### config.mk
export PLATFORM = ihp-sg13g2
export DESIGN_NAME = ntt_stage_seq_flat
export DESIGN_NICKNAME = d
export VERILOG_FILES = /design/src/rtl/ntt_stage_seq_pkg.sv /design/src/rtl/ntt_stage_seq_if.sv /design/src/rtl/ntt_stage_seq_track.sv /design/src/rtl/ntt_stage_seq.sv /design/src/flat_wrapper.sv
export SDC_FILE = /design/constraint.sdc
export NUM_CORES = 1
export LEC_CHECK = 0
export BUFFER_PORTS_ARGS = -buffer_cell sg13g2_buf_2
export CAP_MARGIN = 20
export CELL_PAD_IN_SITES_DETAIL_PLACEMENT = 0
export CELL_PAD_IN_SITES_GLOBAL_PLACEMENT = 1
export CORE_AREA = 35 35 108 111
export CTS_BUF_LIST = sg13g2_buf_4 sg13g2_buf_8
export DETAILED_ROUTE_END_ITERATION = 8
export DIE_AREA = 0 0 143 146
export GPL_ROUTABILITY_DRIVEN = 1
export GPL_TIMING_DRIVEN = 0
export PLACE_DENSITY = 0.86
export SYNTH_ARGS = -nofsm -noshare
export SYNTH_HDL_FRONTEND = slang
export SYNTH_SLANG_ARGS = --single-unit
### constraint.sdc
create_clock -name clk -period 0.8 [get_ports clk]
set_input_delay 0.2 -clock clk [delete_from_list [all_inputs] [get_ports clk]]
set_output_delay 0.2 -clock clk [all_outputs]
set_load 0.005 [all_outputs]
### src/rtl/ntt_stage_seq_pkg.sv
// Shared types and stage-geometry helpers for the NTT/INTT stage sequencer.
// Default stage count, multiplier depth and fifo1 address width live here as overridable macros.
`ifndef NTT_STAGE_CNT
`define NTT_STAGE_CNT 3
`endif
`ifndef MUL_STAGE_CNT
`define MUL_STAGE_CNT 4
`endif
`ifndef MAX_FIFO_ADDR_BITS
`define MAX_FIFO_ADDR_BITS 8
`endif

package ntt_stage_seq_pkg;

    localparam int FIFO_ADDR_W = `MAX_FIFO_ADDR_BITS;

    typedef logic [`MAX_FIFO_ADDR_BITS-1:0] fifo_addr_t;

    // log2 of the fifo1 depth: NTT shrinks towards the output, INTT grows.
    function automatic int stage_log2(input int i, input int inv,
                                      input int stages = `NTT_STAGE_CNT);
        return (inv != 0) ? i : (stages - 1 - i);
    endfunction

    function automatic int stage_depth(input int i, input int inv,
                                       input int stages = `NTT_STAGE_CNT);
        return 1 << stage_log2(i, inv, stages);
    endfunction

    // The extra cycle covers the dp_ram output flop.
    function automatic int stage_delay(input int i, input int inv, input int mul_lat,
                                       input int stages = `NTT_STAGE_CNT);
        return stage_depth(i, inv, stages) + mul_lat + 1;
    endfunction

endpackage

### src/rtl/ntt_stage_seq_if.sv
// Bundle between the stage sequencer and its consumers (fifo_cts, dp_ram delay lines).
// slave = sequencer side, master = stimulus / consumer side.
interface ntt_stage_seq_if
    import ntt_stage_seq_pkg::*;
#(
    parameter int STAGES = `NTT_STAGE_CNT
);
    logic                     in_valid;
    logic       [STAGES-1:0]  stage_valid;
    fifo_addr_t [STAGES-1:0]  fifo1_addr;
    logic       [STAGES-1:0]  sw_sel;
    logic       [STAGES-1:0]  fifo_en;
    logic                     poly_done;

    modport master (
        output in_valid,
        input  stage_valid, fifo1_addr, sw_sel, fifo_en, poly_done
    );

    modport slave (
        input  in_valid,
        output stage_valid, fifo1_addr, sw_sel, fifo_en, poly_done
    );
endinterface

### src/rtl/ntt_stage_seq_track.sv
// Per-stage tracker: valid delay line of D(i) cycles, pair counter, registered fifo1 address/switch select.
// fifo_en is the registered OR of the delay line when NTT_FIFO_GATE_EN is defined, else constant 1 out of reset.
module ntt_stage_track
    import ntt_stage_seq_pkg::*;
#(
    parameter int STAGES  = `NTT_STAGE_CNT,
    parameter int IDX     = 0,
    parameter int INV     = 0,
    parameter int MUL_LAT = `MUL_STAGE_CNT
) (
    input  logic              clk,
    input  logic              rst_n,
    input  logic              vld_i,
    output logic              vld_o,
    output logic [STAGES-1:0] cnt_o,
    output fifo_addr_t        addr_o,
    output logic              sel_o,
    output logic              en_o
);
    localparam int LOG_D = stage_log2(IDX, INV, STAGES);
    localparam int DLY   = stage_delay(IDX, INV, MUL_LAT, STAGES);

    if (LOG_D > FIFO_ADDR_W) begin : g_width_chk
        $error("ntt_stage_track: stage %0d needs %0d address bits, only %0d available",
               IDX, LOG_D, FIFO_ADDR_W);
    end

    logic [DLY-1:0]    sr_q, sr_d;
    logic [STAGES-1:0] cnt_q, cnt_d;
    fifo_addr_t        addr_q, addr_d;
    logic              sel_q, sel_d;
    logic              en_q, en_d;
    fifo_addr_t        cnt_addr;

    // A single-entry fifo1 has no address bits to decode.
    if (LOG_D == 0) begin : g_addr_const
        assign cnt_addr = '0;
    end else begin : g_addr_cnt
        assign cnt_addr = fifo_addr_t'(cnt_q[LOG_D-1:0]);
    end

    always_comb begin
        sr_d   = {sr_q[DLY-2:0], vld_i};
        cnt_d  = cnt_q;
        addr_d = addr_q;
        sel_d  = sel_q;
        if (vld_i) begin
            cnt_d  = cnt_q + 1'b1;
            addr_d = cnt_addr;
            sel_d  = cnt_q[LOG_D];
        end
`ifdef NTT_FIFO_GATE_EN
        en_d = vld_i | (|sr_q);
`else
        en_d = 1'b1;
`endif
    end

    always_ff @(posedge clk or negedge rst_n) begin
        if (!rst_n) begin
            sr_q   <= '0;
            cnt_q  <= '0;
            addr_q <= '0;
            sel_q  <= 1'b0;
            en_q   <= 1'b0;
        end else begin
            sr_q   <= sr_d;
            cnt_q  <= cnt_d;
            addr_q <= addr_d;
            sel_q  <= sel_d;
            en_q   <= en_d;
        end
    end

    assign vld_o  = sr_q[DLY-1];
    assign cnt_o  = cnt_q;
    assign addr_o = addr_q;
    assign sel_o  = sel_q;
    assign en_o   = en_q;
endmodule

### src/rtl/ntt_stage_seq.sv
// NTT/INTT stage sequencer: chains per-stage valid tracking and flags the last pair of each polynomial.
// Optional NTT_FIFO_GATE_EN gates fifo_en to cycles with data in flight; no backpressure, in_valid is never stalled.
module ntt_stage_seq
    import ntt_stage_seq_pkg::*;
#(
    parameter int STAGES  = `NTT_STAGE_CNT,
    parameter int MUL_LAT = `MUL_STAGE_CNT,
    parameter int INV     = 0
) (
    input  logic         clk,
    input  logic         rst_n,
    ntt_stage_seq_if.slave bus
);
    logic [STAGES:0]   vld_chain;
    logic [STAGES-1:0] cnt_arr [STAGES];
    fifo_addr_t        addr_arr [STAGES];
    logic [STAGES-1:0] sel_arr;
    logic [STAGES-1:0] en_arr;
    logic              poly_done_q, poly_done_d;

    // Masked so nothing is reported as valid while reset is held.
    assign vld_chain[0] = bus.in_valid & rst_n;

    for (genvar i = 0; i < STAGES; i++) begin : g_stage
        ntt_stage_track #(
            .STAGES  (STAGES),
            .IDX     (i),
            .INV     (INV),
            .MUL_LAT (MUL_LAT)
        ) u_track (
            .clk    (clk),
            .rst_n  (rst_n),
            .vld_i  (vld_chain[i]),
            .vld_o  (vld_chain[i+1]),
            .cnt_o  (cnt_arr[i]),
            .addr_o (addr_arr[i]),
            .sel_o  (sel_arr[i]),
            .en_o   (en_arr[i])
        );
        assign bus.fifo1_addr[i] = addr_arr[i];
    end

    assign poly_done_d = vld_chain[STAGES-1] & (cnt_arr[STAGES-1] == '1);

    always_ff @(posedge clk or negedge rst_n) begin
        if (!rst_n) begin
            poly_done_q <= 1'b0;
        end else begin
            poly_done_q <= poly_done_d;
        end
    end

    assign bus.stage_valid = vld_chain[STAGES-1:0];
    assign bus.sw_sel      = sel_arr;
    assign bus.fifo_en     = en_arr;
    assign bus.poly_done   = poly_done_q;
endmodule
### src/flat_wrapper.sv
// flat-port wrapper written by rule: the top's interface ports become plain ports
module ntt_stage_seq_flat import ntt_stage_seq_pkg::*;
#(
    parameter int STAGES  = `NTT_STAGE_CNT,
    parameter int MUL_LAT = `MUL_STAGE_CNT,
    parameter int INV     = 0
)
  (clk, rst_n, bus_in_valid, bus_stage_valid, bus_fifo1_addr, bus_sw_sel, bus_fifo_en, bus_poly_done);
  ntt_stage_seq_if #(.STAGES(STAGES)) bus_i ();
  input  logic clk;
  input  logic rst_n;
  input wire logic [$bits(bus_i.in_valid)-1:0] bus_in_valid;
  output wire logic [$bits(bus_i.stage_valid)-1:0] bus_stage_valid;
  output wire logic [$bits(bus_i.fifo1_addr)-1:0] bus_fifo1_addr;
  output wire logic [$bits(bus_i.sw_sel)-1:0] bus_sw_sel;
  output wire logic [$bits(bus_i.fifo_en)-1:0] bus_fifo_en;
  output wire logic [$bits(bus_i.poly_done)-1:0] bus_poly_done;
  assign bus_i.in_valid = bus_in_valid;
  assign bus_stage_valid = bus_i.stage_valid;
  assign bus_fifo1_addr = bus_i.fifo1_addr;
  assign bus_sw_sel = bus_i.sw_sel;
  assign bus_fifo_en = bus_i.fifo_en;
  assign bus_poly_done = bus_i.poly_done;
  ntt_stage_seq #(.STAGES(STAGES), .MUL_LAT(MUL_LAT), .INV(INV)) u_core (.clk(clk), .rst_n(rst_n), .bus(bus_i));
endmodule
# Word-level counts from Yosys, hierarchy flattened

Index checks and enable logic that the tools add are counted.

Register bits: 33
Input bits: 3
Output and inout port bits: 34
Logic and storage cells: 18

Add/subtract/negate cells: 3
Equality and inequality tests: 1
Bitwise logic cells: 2

Operator list:

| kind                | number |
|---|---|
| $add 3x1->3 const B | 3 |
| $eq 3x3->1 const B  | 1 |
| $and 1x1->1         | 2 |

# Longest topological paths before layout

Gate-level depths: netlist of run 1.

Depth after elaboration: 2
Depth in mapped cells: 3
Gate-level depth less buffers: 2

# Cells and area by module

A second synthesis of run 1 with hierarchy kept.

Cells, all modules: 97
Area, all modules: 2532.9 µm²

By module, submodules not included:

| module                                      | instances | cells each | area an instance (µm²) | sequential area each (µm²) |
|---|---|---|---|---|
| ntt_stage_track (u_core.g_stage[0].u_track) | 1         | 33         | 956.2                  | 783.8 |
| ntt_stage_track (u_core.g_stage[1].u_track) | 1         | 30         | 796.5                  | 636.9 |
| ntt_stage_track (u_core.g_stage[2].u_track) | 1         | 28         | 685.8                  | 538.9 |
| ntt_stage_seq                               | 1         | 6          | 94.3                   | 49.0 |

# Worst setup path before layout of run 1

OpenSTA, ideal clock, no wires.

Path type: input to output
Start: in rst_n
End: out bus_stage_valid[0]
Arrival: 0.387 ns
Data required time: 0.600 ns
Slack: 0.213 ns
Stages on the path: 3
Buffers on the path: 1
Path through: nand2_2 -> inv_1 -> buf_1

Longest elaborated chain between the ends: 1

RTL lines:

| item        | RTL line            | source |
|---|---|---|
| from (decl) | flat_wrapper.sv:11  | `input logic rst_n;` |
| $and 1x1->1 | ntt_stage_seq.sv:22 | `assign vld_chain[0] = bus.in_valid & rst_n;` |
| to (decl)   | flat_wrapper.sv:13  | `output wire logic [$bits(bus_i.stage_valid)-1:0] bus_stage_valid;` |

Every way passes these cells.

# Final worst setup path of run 1

Start: reg u_core.g_stage[1].u_track.sr_q[6]
End: out bus_stage_valid[2]

RTL lines:

| item                   | RTL line                  | source |
|---|---|---|
| from (decl)            | ntt_stage_seq_track.sv:28 | `logic [DLY-1:0] sr_q, sr_d;` |
| from (signal assigned) | ntt_stage_seq_track.sv:67 | `sr_q <= sr_d;` |

No word-level cell between the ends.

==> results of run 1 <==
[per-layer routing]
layer   wire length, µm  share of wire  vias to the layer above
Metal1                -              -                      368
Metal2             2070           0.61                      232
Metal3             1320           0.39                        2
Metal4                3        0.00088                        0
Metal5                0              0                        -
[report_power, final]
group | switching [µW] | internal [µW]
clock | 314 | 410
combinational | 187 | 293
sequential | 141 | 2670
[registers in the layout, indices dropped and copies added (netlist names)]
| signal | cells |
|---|---|
| u_core.g_stage.u_track.sr_q | 16 |
| u_core.g_stage.u_track.cnt_o | 8 |
| u_core.g_stage.u_track.addr_o | 3 |
| u_core.g_stage.u_track.sel_o | 3 |
| u_core.bus.poly_done | 1 |
| u_core.g_stage.u_track.en_o | 1 |
[placed cells by master (no fill, tap or decap), drive strengths merged]
cell,n
buf,65
dfrbpq,32
tielo,21
xnor2,6
mux2,4
inv,4
nand2,3
nand3,2
xor2,2
o21ai,2
nor2,1
nand4,1
tiehi,1
[worst paths after layout]
| check | start | endpoint | slack, ps | cells after the start |
|---|---|---|---|---|
| worst min-delay path | rst_n | u_core.g_stage[0].u_track.sr_q[4] | 150 | 1 |
| worst min register to register | u_core.g_stage[1].u_track.sr_q[5] | u_core.g_stage[1].u_track.sr_q[6] | 190 | 0 |
| min in group clk | u_core.g_stage[1].u_track.sr_q[5] | u_core.g_stage[1].u_track.sr_q[6] | 190 | 0 |
| worst max register to register | u_core.g_stage[0].u_track.cnt_o[1] | u_core.g_stage[0].u_track.cnt_o[2] | 200 | 2 |
| max in group asynchronous | rst_n | u_core.g_stage[1].u_track.sr_q[3] | 210 | 4 |
| worst max-delay path | u_core.g_stage[1].u_track.sr_q[6] | bus_stage_valid[2] | 50 | 2 |
[kinds of logic (layout without fill, tap and decap cells)]
group	after synthesis	count (layout)	share of synthesized area
compound gates	2	2	0.00868
buf+inv	34	69	0.115
mux	4	4	0.0347
flops	32	32	0.750
xor+xnor	8	8	0.0556
simple gates	7	7	0.0295
other cells	2	22	0.00694
[what timing repair did]
action                     4_1_cts  5_1_grt
setup endpoints to repair       10        2
pin swaps                        1        0
resized for setup               14        0
setup buffers                    2        5
[layout make-up]
cell class / instances / area share
multi-input cells: 21 / 0.0995
clock buffers: 9 / 0.0484
inverters: 4 / 0.00874
repair buffers: 27 / 0.124
plain buffers: 29 / 0.0780
tie cells: 22 / 0.0591
flip-flops and latches: 32 / 0.582
[through the flow]
| stage | setup TNS [ps] | std cells | setup slack [ps] | area (µm²) | hold slack, ps |
|---|---|---|---|---|---|
| 2_1_floorplan | 0 | 109 | 213 | 2240 | 184 |
| 3_3_place_gp | -1730 | 124 | -346 | 2370 | 186 |
| 3_5_place_dp | -5460 | 130 | -610 | 2410 | 184 |
| 4_1_cts | -14.4 | 140 | -14.4 | 2670 | 147 |
| 5_1_grt | -0.984 | 144 | -0.984 | 2700 | 137 |
| 6_report | 0 | 144 | 47.7 | 2700 | 152 |
[worst reg2reg max path: cells and delay by family, from the launching register on]
family | cells | stage delay (ps)
DFF | 1 | 210
and+or+nand+nor | 1 | 160
xor gates and xnor gates | 1 | 120
==> reports/qor.yml, run 1 <==
status: "complete, no violations"
crit_buf_inv: 2
grt_max_degree: 9
drtIter0Drc: 24
hold_viol: 0
layout.nets: 149
synth_top_area_frac: 0.750
multi_input_area_um2: 269
synth_area_leaders: "dfrbpq_1, buf_1, xnor2_1"
ys_warn_count: 1
synth_most_common_cell: "dfrbpq_1"
die_area_mm2: 0.0209
syn_area_per_cell_um2: 23.5
ys_ff_latch: 32
hpwlAfterDp_um: 2720
synth_top_area_cell: "dfrbpq_1"
drive_above_1_share: 0.208
power_per_cell_area_mw_per_mm2: 1490
hold_buffers: 0
period_needed_ps: 752
ant_nets: 0
cp-end-kind: "output pin"
worstPathMaxFanout: 5
path_clk_slew_ps: 30
cts_max_level: 3
row_count: 19
die_x_um: 143
synth.distinct_cells: 14
p_total_uw: 4020
synth_area_mm2: 0.00209
gr-max-usage-layer: "Metal2"
use_metal3: 0.0363
start_util: 0.399
ios: 37
crit_family: "flip-flops"
grt_use_total: 0.0230
cp.arrival_ps: 550
clock_latency_ps: 200
yosysSeqAreaShare: 0.750
path_cells: "buf_1, buf_2"
vias: 602
fin_util: 0.515
cap_violations: 0
grt_overflow: 0
relSlewSlack: 0.911
peakVddDrop_v: 0.00502
via_per_inst: 4.18
seq_area_mm2: 0.00157
cp_slowest_stage_delay_ps: 210
die_h_um: 146
gp_congestion: 0.501
wl_per_cell_um: 23.5
setup_viol: 0
diodes: 0
taps: 0
cts_buffer_depth: 2
dr.pass1.iters: 4
synth_common_cells: "dfrbpq_1, buf_1, xnor2_1, inv_1, mux2_1"
port_buffers: 15
slew_violations: 0
numCtsBuffers: 9
tightest_slew_ps: 224
required_ps: 600
wirelength_um: 3390
fin_skew_ps: 1.51
grt_pass1_vias: 626
metal2_usage: 0.0573
hp-class: "input port to asynchronous set/reset pin"
synthCells: 89
synth-main-ff-cell: "dfrbpq_1"
grt_pass1_wl_um: 4740
leakage_uw: 0.179
antenna_found_initial: 0
fillers: 279
numClockSinks: 32
start_kind: "flip-flop"
drc: 0
fmax_ghz: 1.33
syn_to_final_growth_pct: 29.2
timing.final.crit_share: 0.940
coreArea_mm2: 0.00524
drv_fanout: 0
crit_type: "flip-flop to output pin"
cts-root-buf: "buf_4"
critPathSlowestCell: "dfrbpq_2"
globalRoutemetal4Util: 0
cts_tree: "done"
Note: power is estimated with default switching activity, not from simulation.
==> inputs of run 2 (changes only) <==
- SETUP_SLACK_MARGIN: not set -> 0.15
- SLEW_MARGIN: not set -> 10
==> reports/qor.yml, run 2 (synthesis gave the netlist of run 1 again) <==
status: "complete, but fails checks"
violations: "setup timing"
slew_violations: 0
crit_family: "buffers and inverters"
via_per_inst: 4.15
wl_per_cell_um: 22.9
grt_use_total: 0.0245
regMostFlops: "u_core.g_stage.u_track.sr_q"
p_total_uw: 4120
setup_slack_ps: -70.3
die_x_um: 143
die_h_um: 146
rsz0062_at_grt: "true"
drc: 0
fin_area_mm2: 0.00294
cp.arrival_ps: 970
worstHoldStart: "u_core.g_stage[1].u_track.sr_q[3]"
coreArea_mm2: 0.00524
die_area_mm2: 0.0209
rrSetupSlack_ps: 190
hold_viol: 0
peakVddDrop_v: 0.00844
largest_reg_flops: 16
worstPathMaxFanout: 2
grt_max_degree: 9
cp_slowest_stage_delay_ps: 70
fin_util: 0.560
cts-root-buf: "buf_4"
start_kind: "input port"
drive_above_1_share: 0.221
crit_buf_inv: 12
final_cell_mix: "buf_1, dfrbpq_1, tielo, buf_2, buf_4"
required_ps: 900
grt_pass1_vias: 675
fillers: 256
start_util: 0.399
crit_top_cell: "buf_1"
drtIter0Drc: 29
hpwlAfterDp_um: 2720
diodes: 0
fin_skew_ps: 1.95
path_clk_slew_ps: 30
fmax_ghz: 1.15
cp-end-kind: "flip-flop"
layout.nets: 168
dr.pass1.iters: 3
layout_commonest_cell: "buf_1"
clock_latency_ps: 210
cts_max_level: 3
numCtsBuffers: 9
antenna_found_initial: 0
power_per_cell_area_mw_per_mm2: 1400
port_buffers: 15
cts_buffer_depth: 2
taps: 0
cap_violations: 0
min_to: "u_core.g_stage[1].u_track.sr_q[4]"
grt_pass1_wl_um: 5130
grt_overflow: 0
post_dp_cell_area_mm2: 0.00241
ios: 37
path_cells: "buf_16, buf_16, buf_16, buf_16, nand2_2, inv_2, buf_1, buf_1, buf_1, buf_1, buf_1, buf_1, buf_1"
numClockSinks: 32
drv_fanout: 0
worstReg2RegEnd: "u_core.g_stage[2].u_track.cnt_o[2]"
r2r_cells: 3
min_path_cells: 0
tightest_slew_ps: 182
hold_buffers: 0
r2r_start: "u_core.g_stage[1].u_track.sr_q[6]"
syn_to_final_growth_pct: 40.5
vias: 676
ant_nets: 0
timing.final.crit_share: 1.09
gp_congestion: 0.501
period_needed_ps: 870
wirelength_um: 3730
holdWs_ps: 194
hp-class: "flip-flop to flip-flop"
relSlewSlack: 0.927
leakage_uw: 0.170
row_count: 19
critPathSlowestCell: "buf_16"
setup_viol: 3
cts_tree: "done"
crit_type: "input port to flip-flop"
## run 2: final cells by class
cell class	count	area, µm²	area share
plain buffers	30	218	0.0742
clock buffers	9	131	0.0445
inverters	4	23.6	0.00803
multi-input cells	21	269	0.0915
flip-flops and latches	32	1570	0.535
tie cells	22	160	0.0544
repair buffers	45	564	0.192
## run 2: repair_timing
action	4_1_cts	5_1_grt
pin swaps	2	3
setup endpoints to repair	29	35
gates cloned	0	0
gates resized for setup	17	10
setup buffers	18	6
## run 2: per-stage QoR
step                      setup slack [ps]  TNS, ps  std cells
after floorplan                        213        0        109
after global placement                -346    -1730        124
after detailed placement              -610    -5460        130
after CTS                            -66.2    -98.3        157
after global routing                 -92.7     -217        163
final                                -70.3     -148        163
## run 2: routing by layer
| metal | wire length, µm | share of wire | global-route usage | up-vias |
|---|---|---|---|---|
| Metal1 | - | - | - | 405 |
| Metal2 | 2280 | 0.61 | 0.0628 | 269 |
| Metal3 | 1450 | 0.39 | 0.0375 | 2 |
| Metal4 | 4 | 0.0011 | 0 | 0 |
| Metal5 | 0 | 0 | 0 | - |
## run 2: report_power, final
group	switching (µW)	total [µW]	internal, µW
combinational	219	582	363
sequential	137	2810	2670
clock	316	726	410
## run 2: worst max-delay path by stage
stage | cells after the start | startpoint | endpoint | slack, ps
floorplan | 3 | rst_n | bus_stage_valid[0] | 210
global placement | 5 | rst_n | bus_stage_valid[0] | -350
detailed placement | 8 | rst_n | bus_stage_valid[0] | -610
CTS | 8 | rst_n | bus_stage_valid[0] | -70
global route | 8 | rst_n | bus_stage_valid[0] | -90
finish | 13 | rst_n | u_core.g_stage[0].u_track.sr_q[0] | -70
==> inputs of run 3 (changes only) <==
--- a/config.mk
+++ b/config.mk
@@ -10,8 +10,8 @@
 export CELL_PAD_IN_SITES_DETAIL_PLACEMENT = 0
 export CELL_PAD_IN_SITES_GLOBAL_PLACEMENT = 1
-export CORE_AREA = 35 35 108 111
+export CORE_AREA = 30 30 103 106
 export CTS_BUF_LIST = sg13g2_buf_4 sg13g2_buf_8
 export DETAILED_ROUTE_END_ITERATION = 8
-export DIE_AREA = 0 0 143 146
+export DIE_AREA = 0 0 133 136
 export GPL_ROUTABILITY_DRIVEN = 1
 export GPL_TIMING_DRIVEN = 0
==> constraint.sdc (replaced) <==
create_clock -name clk -period 0.96 [get_ports clk]
set_input_delay 0.24 -clock clk [delete_from_list [all_inputs] [get_ports clk]]
set_output_delay 0.24 -clock clk [all_outputs]
set_load 0.02 [all_outputs]
==> reports/qor.yml, run 3 (synthesis gave the netlist of run 1 again) <==
status: "complete, no violations"
start_util: 0.381
cp-end-kind: "output pin"
die_x_um: 133
swShare: 0.186
hold_buffers: 0
diodes: 0
fin_util: 0.551
cts-root-buf: "buf_4"
worstPathMaxFanout: 2
setup_viol: 0
peakVddDrop_v: 0.00738
grt_overflow: 0
timing.setup.tns_ps: 0
taps: 0
drc: 0
min_path_cells: 0
route.metal3.wl_um: 1540
hold_viol: 0
grt_use_total: 0.0290
rrSetupSlack_ps: 290
row_count: 20
power_per_cell_area_mw_per_mm2: 1200
cts_tree: "done"
numClockSinks: 32
crit_type: "input port to output pin"
grt_pass1_vias: 706
relSlewSlack: 0.913
coreArea_mm2: 0.00548
hp-class: "flip-flop to flip-flop"
drive_above_1_share: 0.287
final_cell_mix: "buf_1, dfrbpq_1, tielo, buf_2, buf_8"
ant_nets: 0
rsz0062_at_grt: "true"
place_ws_ps: -336
port_buffers: 15
period_needed_ps: 885
switching_power_uw: 675
numCtsBuffers: 9
cap_violations: 0
power_frac_clock: 0.171
largest_reg_flops: 16
p_total_uw: 3640
required_ps: 720
syn_to_final_growth_pct: 44.4
tightest_slew_ps: 219
layout_commonest_cell: "buf_1"
clock_latency_ps: 210
grt_max_degree: 9
setup_slack_ps: 74.7
via_per_inst: 4.13
path_clk_slew_ps: 40
grt_pass1_wl_um: 5190
seq_power_share: 0.648
cts_max_level: 3
hpwlAfterDp_um: 2540
ios: 37
metal2Wirelength_um: 2050
vias: 649
gp_congestion: 0.516
regMostFlops: "u_core.g_stage.u_track.sr_q"
drv_fanout: 0
r2r_cells: 3
cts_buffer_depth: 2
fin_skew_ps: 2.15
wl_per_cell_um: 22.9
slew_violations: 0
drtIter0Drc: 45
p_int_uw: 2960
pwr-share-comb: 0.181
routed-wl-metal4_um: 9
wirelength_um: 3600
cp.arrival_ps: 650
layout.nets: 162
antenna_found_initial: 0
die_area_mm2: 0.0181
timing.final.crit_share: 0.922
dr.pass1.iters: 3
fmax_ghz: 1.13
die_h_um: 136
start_kind: "input port"
leakage_uw: 0.181
==> run 3: what timing repair did <==
action	in CTS	in global routing
setup buffers	17	2
cloned	0	0
pin swaps	1	0
endpoints found under the hold margin	0	0
setup endpoints to repair	15	13
gates resized for setup	32	9
==> run 3: through the flow <==
stage | instance area, µm² | hold slack (ps) | instances
floorplan | 2240 | 184 | 109
global placement | 2370 | 186 | 124
detailed placement | 2410 | 184 | 129
CTS | 2930 | 193 | 155
global route | 3020 | 195 | 157
finish | 3020 | 193 | 157
==> run 3: worst paths after layout <==
check,startpoint,to
min in group asynchronous,rst_n,u_core.g_stage[0].u_track.sel_o
hold / removal,u_core.g_stage[1].u_track.sr_q[4],u_core.g_stage[1].u_track.sr_q[5]
max in group asynchronous,rst_n,u_core.g_stage[0].u_track.sr_q[2]
setup reg to reg,u_core.g_stage[1].u_track.sr_q[6],u_core.g_stage[2].u_track.cnt_o[2]
hold reg to reg,u_core.g_stage[1].u_track.sr_q[4],u_core.g_stage[1].u_track.sr_q[5]
setup / recovery,rst_n,bus_stage_valid[0]
==> run 3: worst max-delay path: stages <==
cell	delay (ps)
buf_16	60
buf_16	70
buf_16	70
nand2_2	40
inv_2	30
buf_2	70
buf_8	80
==> run 3: layout make-up <==
cell class | count | area [µm²]
inverters | 4 | 23.6
tie cells | 22 | 160
repair buffers | 39 | 595
multi-input cells | 21 | 269
clock buffers | 9 | 131
fillers | 284 | 2460
flip-flops and latches | 32 | 1580
plain buffers | 30 | 263
==> run 3: power groups by stage <==
stage / Clock [µW] / Combinational [µW] / Sequential, µW
final: 620 / 659 / 2360
after global routing: 689 / 719 / 2380
after CTS: 633 / 629 / 2350
after detailed placement: 0 / 463 / 2370
after global placement: 0 / 446 / 2360
after floorplan: 0 / 270 / 2370
==> run 3: routing by layer <==
layer   global-route usage  vias to the layer above  part of all wire
Metal2              0.0742                      259              0.57
Metal3              0.0454                        2              0.43
Metal1                   -                      388                 -
Metal4                   0                        0            0.0025
Metal5                   0                        -                 0
